File: src/rtl/shake_dout_collector.sv
// Collects WIN-bit squeeze words from the Keccak/SHAKE core and packs them
// little-endian into OUT_W-bit beats; pulses force_done once the requested length is taken.
module shake_dout_collector #(
    parameter int unsigned WIN   = 32,
    parameter int unsigned OUT_W = 128,
    parameter int unsigned LEN_W = 16
) (
    input  logic             clk,
    input  logic             rst,
    input  logic             start,
    input  logic [LEN_W-1:0] out_len,
    output logic             busy,
    output logic             done,
    output logic             force_done,
    input  logic             in_valid,
    output logic             in_ready,
    input  logic [WIN-1:0]   in_data,
    output logic             out_valid,
    input  logic             out_ready,
    output logic [OUT_W-1:0] out_data,
    output logic             out_last
);

    localparam int unsigned R     = OUT_W / WIN;
    localparam int unsigned LaneW = (R > 1) ? $clog2(R) : 1;
    localparam logic [LaneW-1:0] LastLane = LaneW'(R - 1);

    typedef enum logic [1:0] {StIdle, StCollect, StDrain, StFinish} state_e;

    state_e             state_q, state_d;
    logic [LEN_W-1:0]   rem_q, rem_d;
    logic [LaneW-1:0]   lane_q, lane_d;
    logic [OUT_W-1:0]   pack_q, pack_d;
    logic [OUT_W-1:0]   out_data_q, out_data_d;
    logic               out_valid_q, out_valid_d;
    logic               out_last_q, out_last_d;
    logic               force_done_q, force_done_d;
    logic               done_q, done_d;
    logic               completing, accept;
    logic [OUT_W-1:0]   pack_word;

    assign completing = (lane_q == LastLane) || (rem_q == LEN_W'(1));
    assign in_ready   = (state_q == StCollect) && (rem_q != '0) &&
                        (!completing || !out_valid_q || out_ready);
    assign accept     = in_valid && in_ready;

    // Packing register with the incoming word merged into the current lane.
    always_comb begin
        pack_word = pack_q;
        for (int unsigned i = 0; i < R; i++) begin
            if (lane_q == LaneW'(i)) pack_word[i*WIN +: WIN] = in_data;
        end
    end

    always_comb begin
        state_d      = state_q;
        rem_d        = rem_q;
        lane_d       = lane_q;
        pack_d       = pack_q;
        out_data_d   = out_data_q;
        out_valid_d  = out_valid_q && !out_ready;
        out_last_d   = out_last_q;
        force_done_d = 1'b0;
        done_d       = 1'b0;
        case (state_q)
            StIdle: begin
                if (start) begin
                    if (out_len != '0) begin
                        rem_d   = out_len;
                        lane_d  = '0;
                        pack_d  = '0;
                        state_d = StCollect;
                    end else begin
                        force_done_d = 1'b1;
                        state_d      = StFinish;
                    end
                end
            end
            StCollect: begin
                if (accept) begin
                    rem_d = rem_q - LEN_W'(1);
                    if (completing) begin
                        out_data_d  = pack_word;
                        out_valid_d = 1'b1;
                        out_last_d  = (rem_q == LEN_W'(1));
                        lane_d      = '0;
                        pack_d      = '0;
                    end else begin
                        lane_d = lane_q + LaneW'(1);
                        pack_d = pack_word;
                    end
                    if (rem_q == LEN_W'(1)) begin
                        force_done_d = 1'b1;
                        state_d      = StDrain;
                    end
                end
            end
            StDrain: begin
                if (!out_valid_q || out_ready) state_d = StFinish;
            end
            StFinish: begin
                // Stay one extra cycle so done is visible while still busy.
                done_d = !done_q;
                if (done_q) state_d = StIdle;
            end
            default: state_d = StIdle;
        endcase
    end

    always_ff @(posedge clk) begin
        if (!rst) begin
            state_q      <= StIdle;
            rem_q        <= '0;
            lane_q       <= '0;
            pack_q       <= '0;
            out_data_q   <= '0;
            out_valid_q  <= 1'b0;
            out_last_q   <= 1'b0;
            force_done_q <= 1'b0;
            done_q       <= 1'b0;
        end else begin
            state_q      <= state_d;
            rem_q        <= rem_d;
            lane_q       <= lane_d;
            pack_q       <= pack_d;
            out_data_q   <= out_data_d;
            out_valid_q  <= out_valid_d;
            out_last_q   <= out_last_d;
            force_done_q <= force_done_d;
            done_q       <= done_d;
        end
    end

    assign busy       = (state_q != StIdle);
    assign done       = done_q;
    assign force_done = force_done_q;
    assign out_valid  = out_valid_q;
    assign out_data   = out_data_q;
    assign out_last   = out_last_q;

endmodule

File: config.mk
export PLATFORM = ihp-sg13g2
export DESIGN_NAME = shake_dout_collector
export DESIGN_NICKNAME = d
export VERILOG_FILES = /design/src/rtl/shake_dout_collector.sv
export SDC_FILE = /design/constraint.sdc
export NUM_CORES = 1
export LEC_CHECK = 0
export BUFFER_PORTS_ARGS = -buffer_cell sg13g2_buf_4
export CAP_MARGIN = 25
export CORE_MARGIN = 25
export CORE_UTILIZATION = 36
export DETAILED_ROUTE_END_ITERATION = 8
export GPL_TIMING_DRIVEN = 0
export SLEW_MARGIN = 20
export SYNTH_ARGS = -nofsm -noshare
export SYNTH_HDL_FRONTEND = slang
export SYNTH_SLANG_ARGS = --single-unit
File: constraint.sdc
create_clock -name clk -period 3 [get_ports clk]
set_input_delay 0.45 -clock clk [delete_from_list [all_inputs] [get_ports clk]]
set_output_delay 0.45 -clock clk [all_outputs]
set_load 0.02 [all_outputs]
* Word-level counts from Yosys, hierarchy flattened
Index checks and enable logic that the tools add are counted.
W data, S select, Z words.
** Storage, ports and cells
- Register bits :: 280
- Input bits :: 53
- Output and inout port bits :: 134
- Word-level logic and storage cells :: 79
** Cells by class
- Reduce and logical (&&, ||, !) cells :: 22
- Equal/unequal tests :: 13
- Multiplexer cells :: 33
- $add $sub $neg :: 2
** Operator list (count)
- $mux W128 :: 4
- $pmux W128 S2 :: 1
- $mux W32 :: 4
- $mux W16 :: 3
- $pmux W16 S2 :: 1
- $reduce_bool A16 Y1 :: 2
- $mux W2 :: 10
- $eq A16 B1 Y1 const B :: 1
- $sub A16 B1 Y16 const B :: 1
- $ne A2 B2 Y1 const B :: 6
- $eq A2 B2 Y1 const B :: 4
- $pmux W2 S4 :: 1
- $mux W1 :: 7
- $reduce_and A5 Y1 :: 1
- $eq A2 B1 Y1 const B :: 2
- $logic_and A1 B1 Y1 :: 4
- $logic_not A1 Y1 :: 4
- $logic_not A2 Y1 :: 2
- $logic_or A1 B1 Y1 :: 4
- $pmux W2 S2 :: 1
- $reduce_and A4 Y1 :: 1
- $reduce_bool A2 Y1 :: 2
- $reduce_and A3 Y1 :: 1
- $add A2 B1 Y2 const B :: 1
- 2 further kinds :: 2

* Longest topological paths before layout
Gate-level depths: netlist of run 1.
- Depth in word-level cells :: 9
- Depth in mapped cells :: 12
- Gate-level depth less buffers :: 6

* Worst setup path after synthesis of run 1
No wires, ideal clock.
- Path type :: flip-flop to flip-flop
- Start :: reg rem_q[0]
- End :: reg pack_q[10]
- Stages on the path, launching flop included :: 12
- Required time :: 2.884 ns
- Path buffers :: 5
- Library setup time :: 0.116 ns
- Path slack :: 1.475 ns
- Clock period less this slack :: 1.525 ns
- Arrival :: 1.408 ns
- Cells stage by stage :: dfrbpq_1 > buf_8 > or4_1 > buf_4 > or4_1 > buf_4 > a21oi_2 > nor3_2 > o21ai_1 > buf_4 > buf_8 > a21o_1
** Between the ends
- Longest elaborated chain between the ends :: 9
- Elaborated cells on any way between the ends :: 14
- Classes of those cells :: eq/ne (2); mux (3); reduce/logical (9)
** RTL lines
- start, declared :: RTL line 31 : logic [LEN_W-1:0] rem_q, rem_d;
- start signal, assigned :: RTL line 123 : rem_q <= rem_d;
- $eq A16 B1 Y1 :: RTL line 42 : assign completing = (lane_q == LastLane) || (rem_q == LEN_W'(1));
- $logic_or A1 B1 Y1 :: RTL line 42
- $logic_not A1 Y1 :: RTL line 44 : (!completing || !out_valid_q || out_ready);
- $logic_or A1 B1 Y1 (2 in series) :: RTL line 44
- $logic_and A1 B1 Y1 :: RTL line 43 : assign in_ready = (state_q == StCollect) && (rem_q != '0) &&
- $logic_and A1 B1 Y1 :: RTL line 45 : assign accept = in_valid && in_ready;
- $ne A2 B2 Y1 (no line)
- $reduce_and A4 Y1 (no line)
- end signal, assigned :: RTL line 125 : pack_q <= pack_d;
- end, declared :: RTL line 33 : logic [OUT_W-1:0] pack_q, pack_d;
Several ways; a longest one is shown, not always the timed one. The select of a mux whose other input is x is not followed.
A chain may end at the register's enable or synchronous reset.

* Final worst setup path of run 1
- Start :: reg rem_q[0]
- End :: reg out_data_q[59] (netlist: out_data[59])
** Between the ends
- Longest elaborated chain between the ends :: 8
- Elaborated cells on any way between the ends :: 10
- Classes of those cells :: eq/ne (1); reduce/logical (9)
** RTL lines
- $eq A16 B1 Y1 :: RTL line 42
- $logic_or A1 B1 Y1 :: RTL line 42
- $logic_not A1 Y1 :: RTL line 44
- $logic_or A1 B1 Y1 (2 in series) :: RTL line 44
- $logic_and A1 B1 Y1 :: RTL line 43
- $logic_and A1 B1 Y1 :: RTL line 45
- $reduce_and A3 Y1 (no line) (*)
- end signal, assigned :: RTL line 126 : out_data_q <= out_data_d;
- end, declared :: RTL line 34 : logic [OUT_W-1:0] out_data_q, out_data_d;
Mark *: on every way between the ends. The rest lies on a longest branch, timed or not.

==> results of run 1 <==
[through the flow]
stage                     util [%]  hold slack, ns  power, µW
final                        47.19          0.2682      10540
after global routing         47.19          0.2775      10880
after CTS                    47.19          0.2728      10550
after detailed placement     44.22          0.2644       7245
after global placement       43.25          0.2632       7123
after floorplan                  -          0.2541       6612
[metal layers]
metal   part of all wire [%]  global-route usage (%)  vias up
Metal4                   2.2                  0.3483        6
Metal3                    47                   14.33      182
Metal2                    51                   19.84     5109
Metal5                 0.016                       0        -
Metal1                     -                       -     5759
[power groups by stage]
stage / combinational, µW / clock (µW) / sequential, µW
final: 1800 / 3320 / 5420
after global routing: 1970 / 3470 / 5440
after CTS: 1790 / 3340 / 5420
after detailed placement: 1780 / 0 / 5470
after global placement: 1660 / 0 / 5460
after floorplan: 1160 / 0 / 5450
[layout by cell type, fill, tap and decap left out, drive strengths merged]
cell type	netlist	routed
nor2	218	218
a21o	70	70
tiehi	1	280
nor2b	132	132
or3	3	3
nor4	10	10
nand2b	43	43
nand4	5	5
mux2	131	131
buf	112	437
nor3	131	131
inv	13	13
and2	38	38
nand3b	4	4
and3	1	1
or2	1	1
nand3	6	6
a21oi	29	29
or4	6	6
nand2	80	80
dfrbpq	280	280
o21ai	57	57
a221oi	5	5
a22oi	3	3
and4	1	1
[sequential cells by signal (all words and copies together), names as in the netlist]
register    cells
done            1
force_done      1
lane_q          2
out_data      128
out_last        1
out_valid       1
pack_q        128
rem_q          16
state_q         2
[worst max path at each step]
stage                     startpoint  slack, ns  cells past startpoint      endpoint
final                       rem_q[0]       0.63                     14  out_data[59]
after detailed placement    rem_q[0]       0.63                     14  out_data[66]
after CTS                   rem_q[0]       0.62                     14  out_data[63]
after floorplan             rem_q[0]       1.48                     11    pack_q[10]
after global routing        rem_q[4]       0.46                     13  out_data[59]
after global placement    out_len[2]       1.08                      8   pack_q[126]
[logic make-up after synthesis]
family	after synthesis
AOI/OAI and AO/OA	164
buffers and inverters	125
other	1
and+or+nand+nor	679
DFF	280
muxes	131
[synthesized netlist by cell type, types with 2 or more instances]
| cell | instances | share of area [%] |
|---|---|---|
| inv_1 | 13 | 0.29 |
| nand3b_1 | 4 | 0.20 |
| a221oi_1 | 5 | 0.29 |
| and2_1 | 38 | 1.4 |
| a22oi_1 | 3 | 0.13 |
| nor2_1 | 217 | 6.3 |
| buf_1 | 52 | 1.5 |
| nor3_1 | 130 | 4.8 |
| nand3_1 | 6 | 0.22 |
| o21ai_1 | 57 | 2.1 |
| nand4_1 | 5 | 0.22 |
| dfrbpq_1 | 280 | 55 |
| nor2b_1 | 132 | 4.8 |
| a21o_1 | 70 | 3.6 |
| nor4_1 | 7 | 0.31 |
| buf_8 | 7 | 0.67 |
| buf_2 | 41 | 1.5 |
| nand2b_1 | 43 | 1.6 |
| buf_4 | 12 | 0.70 |
| nor4_2 | 3 | 0.26 |
| a21oi_1 | 27 | 0.99 |
| mux2_1 | 131 | 9.6 |
| a21oi_2 | 2 | 0.12 |
| or3_1 | 3 | 0.15 |
| nand2_1 | 80 | 2.3 |
| or4_1 | 6 | 0.35 |
[final cells by class]
cell class / instances / area [µm²]
buffer: 112 / 1089
clock buffer: 49 / 2027
fill: 4022 / 36030
inverter: 13 / 70.76
multi-input combinational: 974 / 9919
sequential: 280 / 13720
tie: 280 / 2032
timing repair buffer: 276 / 3346
[worst max-delay path: stages (launching register included)]
cell and delay, ns:
dfrbpq_1 0.18, buf_8 0.08, or4_1 0.20, buf_4 0.10, or4_1 0.19, buf_4 0.09
and4_1 0.12, nand2b_1 0.05, buf_2 0.12, buf_4 0.13, buf_1 0.29, buf_2 0.20
buf_1 0.25, nor2_1 0.09, nor3_1 0.11
==> run metrics, run 1 <==
drt first pass iters=5; Ys Warns=1; gr usage total=between 8 and 9%; setup_tns=0 ns; CTS tree=built; Setup Crit Path Kind=reg2reg; FF-to-FF End=out_data[59]; Sink Count=280; Post-Syn Area=24800 µm²; Max Buffers Root-to-Sink=3; core area=between 60000 and 70000 µm²; die height=approximately 310 µm; post-CTS setup buffer count=0; sequential-to-total area share from yosys stat=about 55%; Worst Hold End=pack_q[105]; Setup WS pre-CTS=roughly 0.63 ns; max-fanout violation count=0; Net Sw Frac=roughly 22%; Num CTS Buffers=44; wl on Metal2=around 33000 µm; # nets final=2034; Non-Filler Instances=approximately 2000; hpwl dp=51720 µm; RSZ-0062 raised after global routing=no; Metal4 wire len=between 1000 and 1500 µm; Die W=312.5 µm; largest family of logic cells by synthesized area=simple AND/OR/NAND/NOR gates; Post-DP Area=roughly 30000 µm²; final slew viol count=0; pin count of the biggest net entering global routing=9; Ports=187; share of layout cells above drive strength 1=roughly 15%; Data required, critical path=3.17 ns; Clock Skews=0.01216 ns; worst hold path cell count=1; worst ir drop on vdd=5.014 mV; hold_buf cts=0; GPL Wtd Cong=0.5279; XOR/XNOR Fraction of Synth Area=0%; drt total wl=about 64000 µm; Post-Layout Inst Area=around 32000 µm²; PD cells=~330 nW/µm²; port bufs=~190; Lkg Pwr=roughly 2.4 µW; post-synthesis compound-gate area fraction=between 7 and 8%; Clk network pwr share=31.5%; drt wl/cell=~32 µm; via-per-instance ratio=5.573; DRC=0; share of the clock period used by the worst path=78.85%; initial antenna violation count=1; crit path launch type=flip-flop; Worst Path Arrival=between 2 and 3 ns; insertion delay to the later sink of the worst-skew pair=between 0.3 and 0.4 ns; R2R depth=14; Metal3 Wirelength=about 30000 µm; Vias=about 11000; antenna diode count=0; Max Fclk=about 0.42 GHz; post-CTS resize count=0; setup slack after layout=around 0.63 ns; #FFs+latches synth=280; first-pass GRT wire length=around 93000 µm; Worst-Margin Slew=roughly 0.4 ns; P&R area growth vs syn=29.82%; Setup Viol. Count Final=0; clock root buffer=buf_8; Synth Flop Type=dfrbpq_1; vias in the first global route=around 12000; run status=complete, no violations; proportion of synthesized area in mux cells=around a tenth; Max Cap Viol=0; Relative slew margins=roughly 84%; Tapcell Cnt=0; CTS H-Tree Depth=3; Hold Vio Cnt, Final=0; gr ovfl total=0; Starting Density=a little over a third; post-route ant nets=0; # placed instances=1935; clock transition at the registers of the reported paths=~0.030 ns; Hold Path Origin=pack_q[105]; simple-gate share of the synthesized area=between 20 and 25%; Net Sw Power=about 2300 µW; Synth cell types=32; Die Area=97640 µm²; DR iter-0 viols=slightly below 500; Synth Instances=about 1400; Reg power frac=~52%; Hold WC Path Type=reg2reg; logic gate share of total power=between 10% and 20%; num rows=a little under 70; R2R Path Start=rem_q[0]; Final Critical Period=between 2 and 2.5 ns; Cell Int Power=slightly above 8000 µW; Synth Area per Inst=about 18 µm²; critical path peak fanout=8; Setup crit end kind=flip-flop; r2r setup slk=around 0.63 ns
Note: power is estimated with default switching activity, not from simulation.
==> inputs of run 2 (changes only) <==
ABC_AREA = 1   (was unset)
clock period = 2.4 ns   (was 3 ns; I/O delays follow)
==> run 2 against run 1 <==
Against the previous run:
- hold slack got worse by 0.034 ns
- power rose by 75%
- combinational power rose to 3.6 times the previous value
- critical path depth rose by 4
- synthesized cell count rose by 39%
- clock-buffer cell count did not move
- die area rose by 8.4%
- sequential power rose by 45%
- critical path type unchanged
==> run metrics, run 2 <==
Metal3 Wirelength=approximately 36000 µm; clock transition at the registers of the reported paths=0.03 ns; Post-DP Area=between 30000 and 40000 µm²; top post-synthesis cells by area=dfrbpq_1, nand2_1, o21ai_1; drt wl/cell=between 20 and 30 µm; Synth Instances=just under 2000; die height=between 300 and 400 µm; Relative slew margins=a little under nine tenths; P&R area growth vs syn=28.82%; Synth cell types=28; CTS H-Tree Depth=3; Synth area leader=dfrbpq_1; drt total wl=between 70000 and 80000 µm; first-pass GRT wire length=approximately 110000 µm; Die Area=about 110000 µm²; Num CTS Buffers=44; DR iter-0 viols=roughly 910; Worst-Margin Slew=0.3695 ns; final slew viol count=0; Post-Syn Area=roughly 27000 µm²; Synth Flop Type=dfrbpq_1; # placed instances=~2500; port bufs=around 190; drt first pass iters=5; antenna diode count=0; Yosys top cell area share=between 50% and 60%; Setup crit end kind=flip-flop; DRC=0; Tapcell Cnt=0; Non-Filler Instances=2588; Worst Path Arrival=~2.4 ns; wl on Metal2=between 30000 and 40000 µm; Hold WS=~0.23 ns; Setup Crit Path Kind=reg2reg; most common cell in the synthesized netlist=nand2_1; vias in the first global route=~15000; Sink Count=280; Top delay family on crit path=simple AND/OR/NAND/NOR gates; cells along the critical path=nor2_2 -> nand2_1 -> nor2_2 -> nand2_2 -> nand2_2 -> nand2_2 -> nand3_1 -> nand2_1 -> buf_8 -> buf_2 -> nand3_1 -> buf_8 -> buf_16 -> buf_4 -> buf_8 -> buf_1 -> nor2b_1 -> nor2_1; Design Power=18490 µW; critical path peak fanout=8; hpwl dp=around 62000 µm; post-route ant nets=0; insertion delay to the later sink of the worst-skew pair=between 0.3 and 0.4 ns; Final Critical Period=between 2 and 2.5 ns; worst ir drop on vdd=~17 mV; most frequent cells in the layout=nand2_1, dfrbpq_1, tiehi; slowest CP cell=dfrbpq_1; max-fanout violation count=0; Vias=between 10000 and 15000; core area=about 75000 µm²; Starting Density=between 30% and 40%; Post-Layout Inst Area=~35000 µm²; buffers and inverters on the worst path=7; run status=complete, no violations; post-CTS setup buffer count=0; PD cells=roughly 530 nW/µm²; CTS tree=built; gr ovfl total=0; hold_buf cts=0; max incr delay on CP=~0.19 ns; Hold WC Path Type=in2reg; Fillers=around 4500; Max Fclk=0.4507 GHz; Max Buffers Root-to-Sink=3; Setup Viol. Count Final=0; clock root buffer=buf_8; RSZ-0062 raised after global routing=no; Metal4 wire len=between 4000 and 5000 µm; sequential-to-total area share from yosys stat=approximately 50%; Ys Warns=1; # nets final=about 2600; GPL Wtd Cong=between 0.5 and 0.6; r2r setup slk=0.18 ns; Die W=325.3 µm; most common cell after layout, fill and taps aside=nand2_1; top cells by count, synth=nand2_1, dfrbpq_1, inv_1; share of the clock period used by the worst path=92.44%; Lkg Pwr=2.649 µW; Hold Vio Cnt, Final=0; num rows=slightly above 70; share of layout cells above drive strength 1=between 10% and 20%; Clock Skews=between 0.01 and 0.015 ns; Data required, critical path=approximately 2.6 ns; Ports=approximately 190; #FFs+latches synth=between 200 and 300; Synth Area per Inst=between 10 and 15 µm²; Max Cap Viol=0; initial antenna violation count=0; pin count of the biggest net entering global routing=9; crit path launch type=flip-flop; setup_tns=0 ns; gr usage total=9.340%; via-per-instance ratio=around 5.7
## run 2: cell count changes in the layout (fill, tap and decap cells not counted), sizes merged, moves of 14 or more
cell	change
o21ai	+131
buf	+108
nand2b	-39
nand2	+304
nor3	-96
nand4	+113
nor2b	-14
and2	-37
mux2	-131
a21oi	+159
inv	+206
a21o	-70
## run 2: worst paths after layout
kind,from,to,cells after the start
max,rem_q[9],pack_q[15],18
max reg2reg,rem_q[9],pack_q[15],18
min,start,force_done,3
min reg2reg,pack_q[107],pack_q[107],2
## run 2: worst min-delay path, cell delays in order
cell and delay [ns]:
buf_4 0.06, nand3_1 0.04, a21oi_1 0.06
## run 2: logic make-up (layout without fill, tap and decap cells)
| logic type | Yosys count | after routing | synth area share (%) |
|---|---|---|---|
| AO/OA/AOI/OAI | 376 | 376 | 12.52 |
| XOR/XNOR | 1 | 1 | 0.05321 |
| buffers and inverters | 378 | 764 | 9.916 |
| flip-flops | 280 | 280 | 50.28 |
| AND/OR/NAND/NOR | 887 | 887 | 27.20 |
| other | 1 | 280 | 0.02660 |
## run 2: what timing repair did
| item | CTS | global route |
|---|---|---|
| gates cloned | 0 | 0 |
| endpoints found under the setup margin | 48 | 92 |
| gates resized for setup | 2 | 7 |
| pin swaps | 0 | 0 |
## run 2: layout make-up
| type | instances | area, µm² | area share [%] |
|---|---|---|---|
| multi-input cells | 1264 | 10860 | 30.90 |
| flip-flops and latches | 280 | 13720 | 39.03 |
| inverters | 219 | 1194 | 3.397 |
| tie cells | 280 | 2032 | 5.782 |
| repair buffers | 337 | 3805 | 10.83 |
| clock buffers | 49 | 2027 | 5.767 |
| plain buffers | 159 | 1511 | 4.300 |
## run 2: through the flow
step / utilization [%] / setup WS, ns
2_1_floorplan: - / 0.9860
3_3_place_gp: 42.81 / 0.5590
3_5_place_dp: 44.29 / -0.1530
4_1_cts: 47.01 / 0.03143
5_1_grt: 47.03 / 0.01100
6_report: 47.03 / 0.1814
## run 2: routing by layer
| metal | vias to the layer above | global-route usage (%) | share of wire (%) |
|---|---|---|---|
| Metal2 | 6665 | 21.86 | 48 |
| Metal3 | 519 | 15.52 | 46 |
| Metal4 | 8 | 0.5584 | 5.2 |
| Metal1 | 7446 | - | - |
| Metal5 | - | 0.06078 | 0.25 |
## run 2: report_power, final
group | internal, µW | switching, µW
Combinational | 2580 | 3940
Clock | 2690 | 1440
Sequential | 7560 | 279
Total | 12800 | 5660
==> inputs of run 3 (changes only) <==
ABC_AREA = unset   (was 1)
==> run 3 against run 2 <==
Against the previous run:
- final area down 8.4%
- first-iteration DRC count down 44%
- largest power group unchanged
- maximum frequency down 0.12%
- global-route usage down 0.85 points
- highest routed layer is now Metal4
- setup slack worse by 0.0027 ns
==> run metrics, run 3 (same netlist as run 1, synthesis figures left out) <==
run status=complete, no violations; setup_tns=0 ns; share of the clock period used by the worst path=roughly 90%; critical path peak fanout=8; max incr delay on CP=between 0.2 and 0.3 ns; Max Cap Viol=0; Die Area=between 90000 and 100000 µm²; num rows=69; core area=68230 µm²; worst ir drop on vdd=~6.3 mV; gr ovfl total=0; CTS tree=built; post-route ant nets=0; hpwl dp=around 52000 µm; Top delay family on crit path=buffers and inverters; pin count of the biggest net entering global routing=9; clock root buffer=buf_8; drt total wl=approximately 64000 µm; Setup crit end kind=flip-flop; Hold Path Origin=pack_q[105]; share of layout cells above drive strength 1=15.32%; post-CTS resize count=0; Sink Count=280; Setup Crit Path Kind=reg2reg; Max Buffers Root-to-Sink=3; post-CTS setup buffer count=0; Die W=between 300 and 400 µm; Fillers=just over 4000; Num CTS Buffers=44; first-pass GRT wire length=between 90000 and 100000 µm; Data required, critical path=between 2 and 3 ns; final slew viol count=0; buffers and inverters on the worst path=8; cells along the critical path=buf_8 -> or4_1 -> buf_4 -> or4_1 -> buf_4 -> and4_1 -> nand2b_1 -> buf_2 -> buf_4 -> buf_2 -> buf_2 -> buf_1 -> nor2_1 -> nor3_1; Tapcell Cnt=0; CTS H-Tree Depth=3; Final Critical Period=~2.2 ns; slowest CP cell=buf_1; port bufs=185; R2R Path Start=rem_q[0]; # nets final=between 2000 and 2500; Hold WC Path Type=reg2reg; drt first pass iters=4; CP Launch Point=rem_q[0]; Worst Path Arrival=roughly 2.4 ns; Vias=11040; FF-to-FF End=out_data[59]; Worst Hold End=pack_q[105]; max-fanout violation count=0; P&R area growth vs syn=29.85%; hold_buf cts=0; Hold WS=0.2682 ns; most frequent cells in the layout=dfrbpq_1, tiehi, nor2_1; clock transition at the registers of the reported paths=approximately 0.030 ns; vias in the first global route=roughly 12000; Lkg Pwr=around 2.4 µW; gr usage total=~8.5%; Starting Density=36.35%; GPL Wtd Cong=roughly 0.53; Setup Viol. Count Final=0; setup slack after layout=0.1788 ns; initial antenna violation count=1; # placed instances=1935; crit path launch type=flip-flop; drt wl/cell=around 32 µm; Worst-Margin Slew=around 0.4 ns; PD cells=about 400 nW/µm²; antenna diode count=0; Non-Filler Instances=slightly below 2000; Hold Vio Cnt, Final=0; via-per-instance ratio=~5.6; Setup WS pre-CTS=0.03463 ns; Max Fclk=between 0.4 and 0.5 GHz; die height=around 310 µm; RSZ-0062 raised after global routing=no; DRC=0; R2R depth=14; r2r setup slk=approximately 0.18 ns; Ports=about 190; DR iter-0 viols=just over 500; worst hold path cell count=1; insertion delay to the later sink of the worst-skew pair=between 0.3 and 0.4 ns; Clock Skews=approximately 0.012 ns; Relative slew margins=between 80% and 90%
-- run 3: changes by cell type in the layout (fill, tap and decap cells not counted), moves of 14 or more --
cell and delta:
a21o_1 +70, a21oi_1 -160, and2_1 +37, buf_1 -105, inv_1 -205, mux2_1 +131, nand2_1 -300, nand2b_1 +39
nand4_1 -113, nor2_1 +18, nor2b_1 +14, nor3_1 +119, nor3_2 -23, o21ai_1 -131
-- run 3: worst register-to-register path, stage by stage, from the launching register on --
cell and delay [ns]:
dfrbpq_1 0.18, buf_8 0.08, or4_1 0.20, buf_4 0.10
or4_1 0.19, buf_4 0.09, and4_1 0.12, nand2b_1 0.05
buf_2 0.12, buf_4 0.14, buf_2 0.19, buf_2 0.16
buf_1 0.25, nor2_1 0.09, nor3_1 0.11
-- run 3: per-stage QoR --
| stage | total power, µW | util (%) | instance area [µm²] |
|---|---|---|---|
| after floorplan | 8265 | - | 26830 |
| after global placement | 8903 | 43.25 | 29510 |
| after detailed placement | 9056 | 44.22 | 30170 |
| after CTS | 13190 | 47.19 | 32200 |
| after global routing | 13590 | 47.20 | 32210 |
| final | 13170 | 47.20 | 32210 |
-- run 3: final cells by class --
type | instances | area (µm²) | share of cell area (%)
flip-flops and latches | 280 | 13720 | 42.59
repair buffers | 276 | 3351 | 10.41
clock buffers | 49 | 2027 | 6.293
inverters | 13 | 70.76 | 0.2197
plain buffers | 112 | 1089 | 3.380
tie cells | 280 | 2032 | 6.310
multi-input cells | 974 | 9919 | 30.80
-- run 3: layer usage --
layer   share of wire [%]  wire length [µm]  track usage, %  vias to the layer above
Metal1                  -                 -               -                     5760
Metal5                  0                 0               0                        -
Metal2                 51             32610           19.84                     5098
Metal3                 47             29680           14.33                      183
Metal4                2.1              1337          0.3483                        0
-- run 3: worst max path at each step --
stage	to	slack (ns)	cells after the start
6_report	out_data[59]	0.18	14
4_1_cts	out_data[63]	0.02	14
5_1_grt	out_data[59]	0.004	13
3_5_place_dp	out_data[66]	0.03	14
3_3_place_gp	out_data[94]	0.53	10
2_1_floorplan	pack_q[10]	0.88	11
-- run 3: power by group --
group	internal [µW]	total [µW]	switching, µW
Sequential	6670	6780	107
Clock	2690	4150	1460
Combinational	925	2240	1320
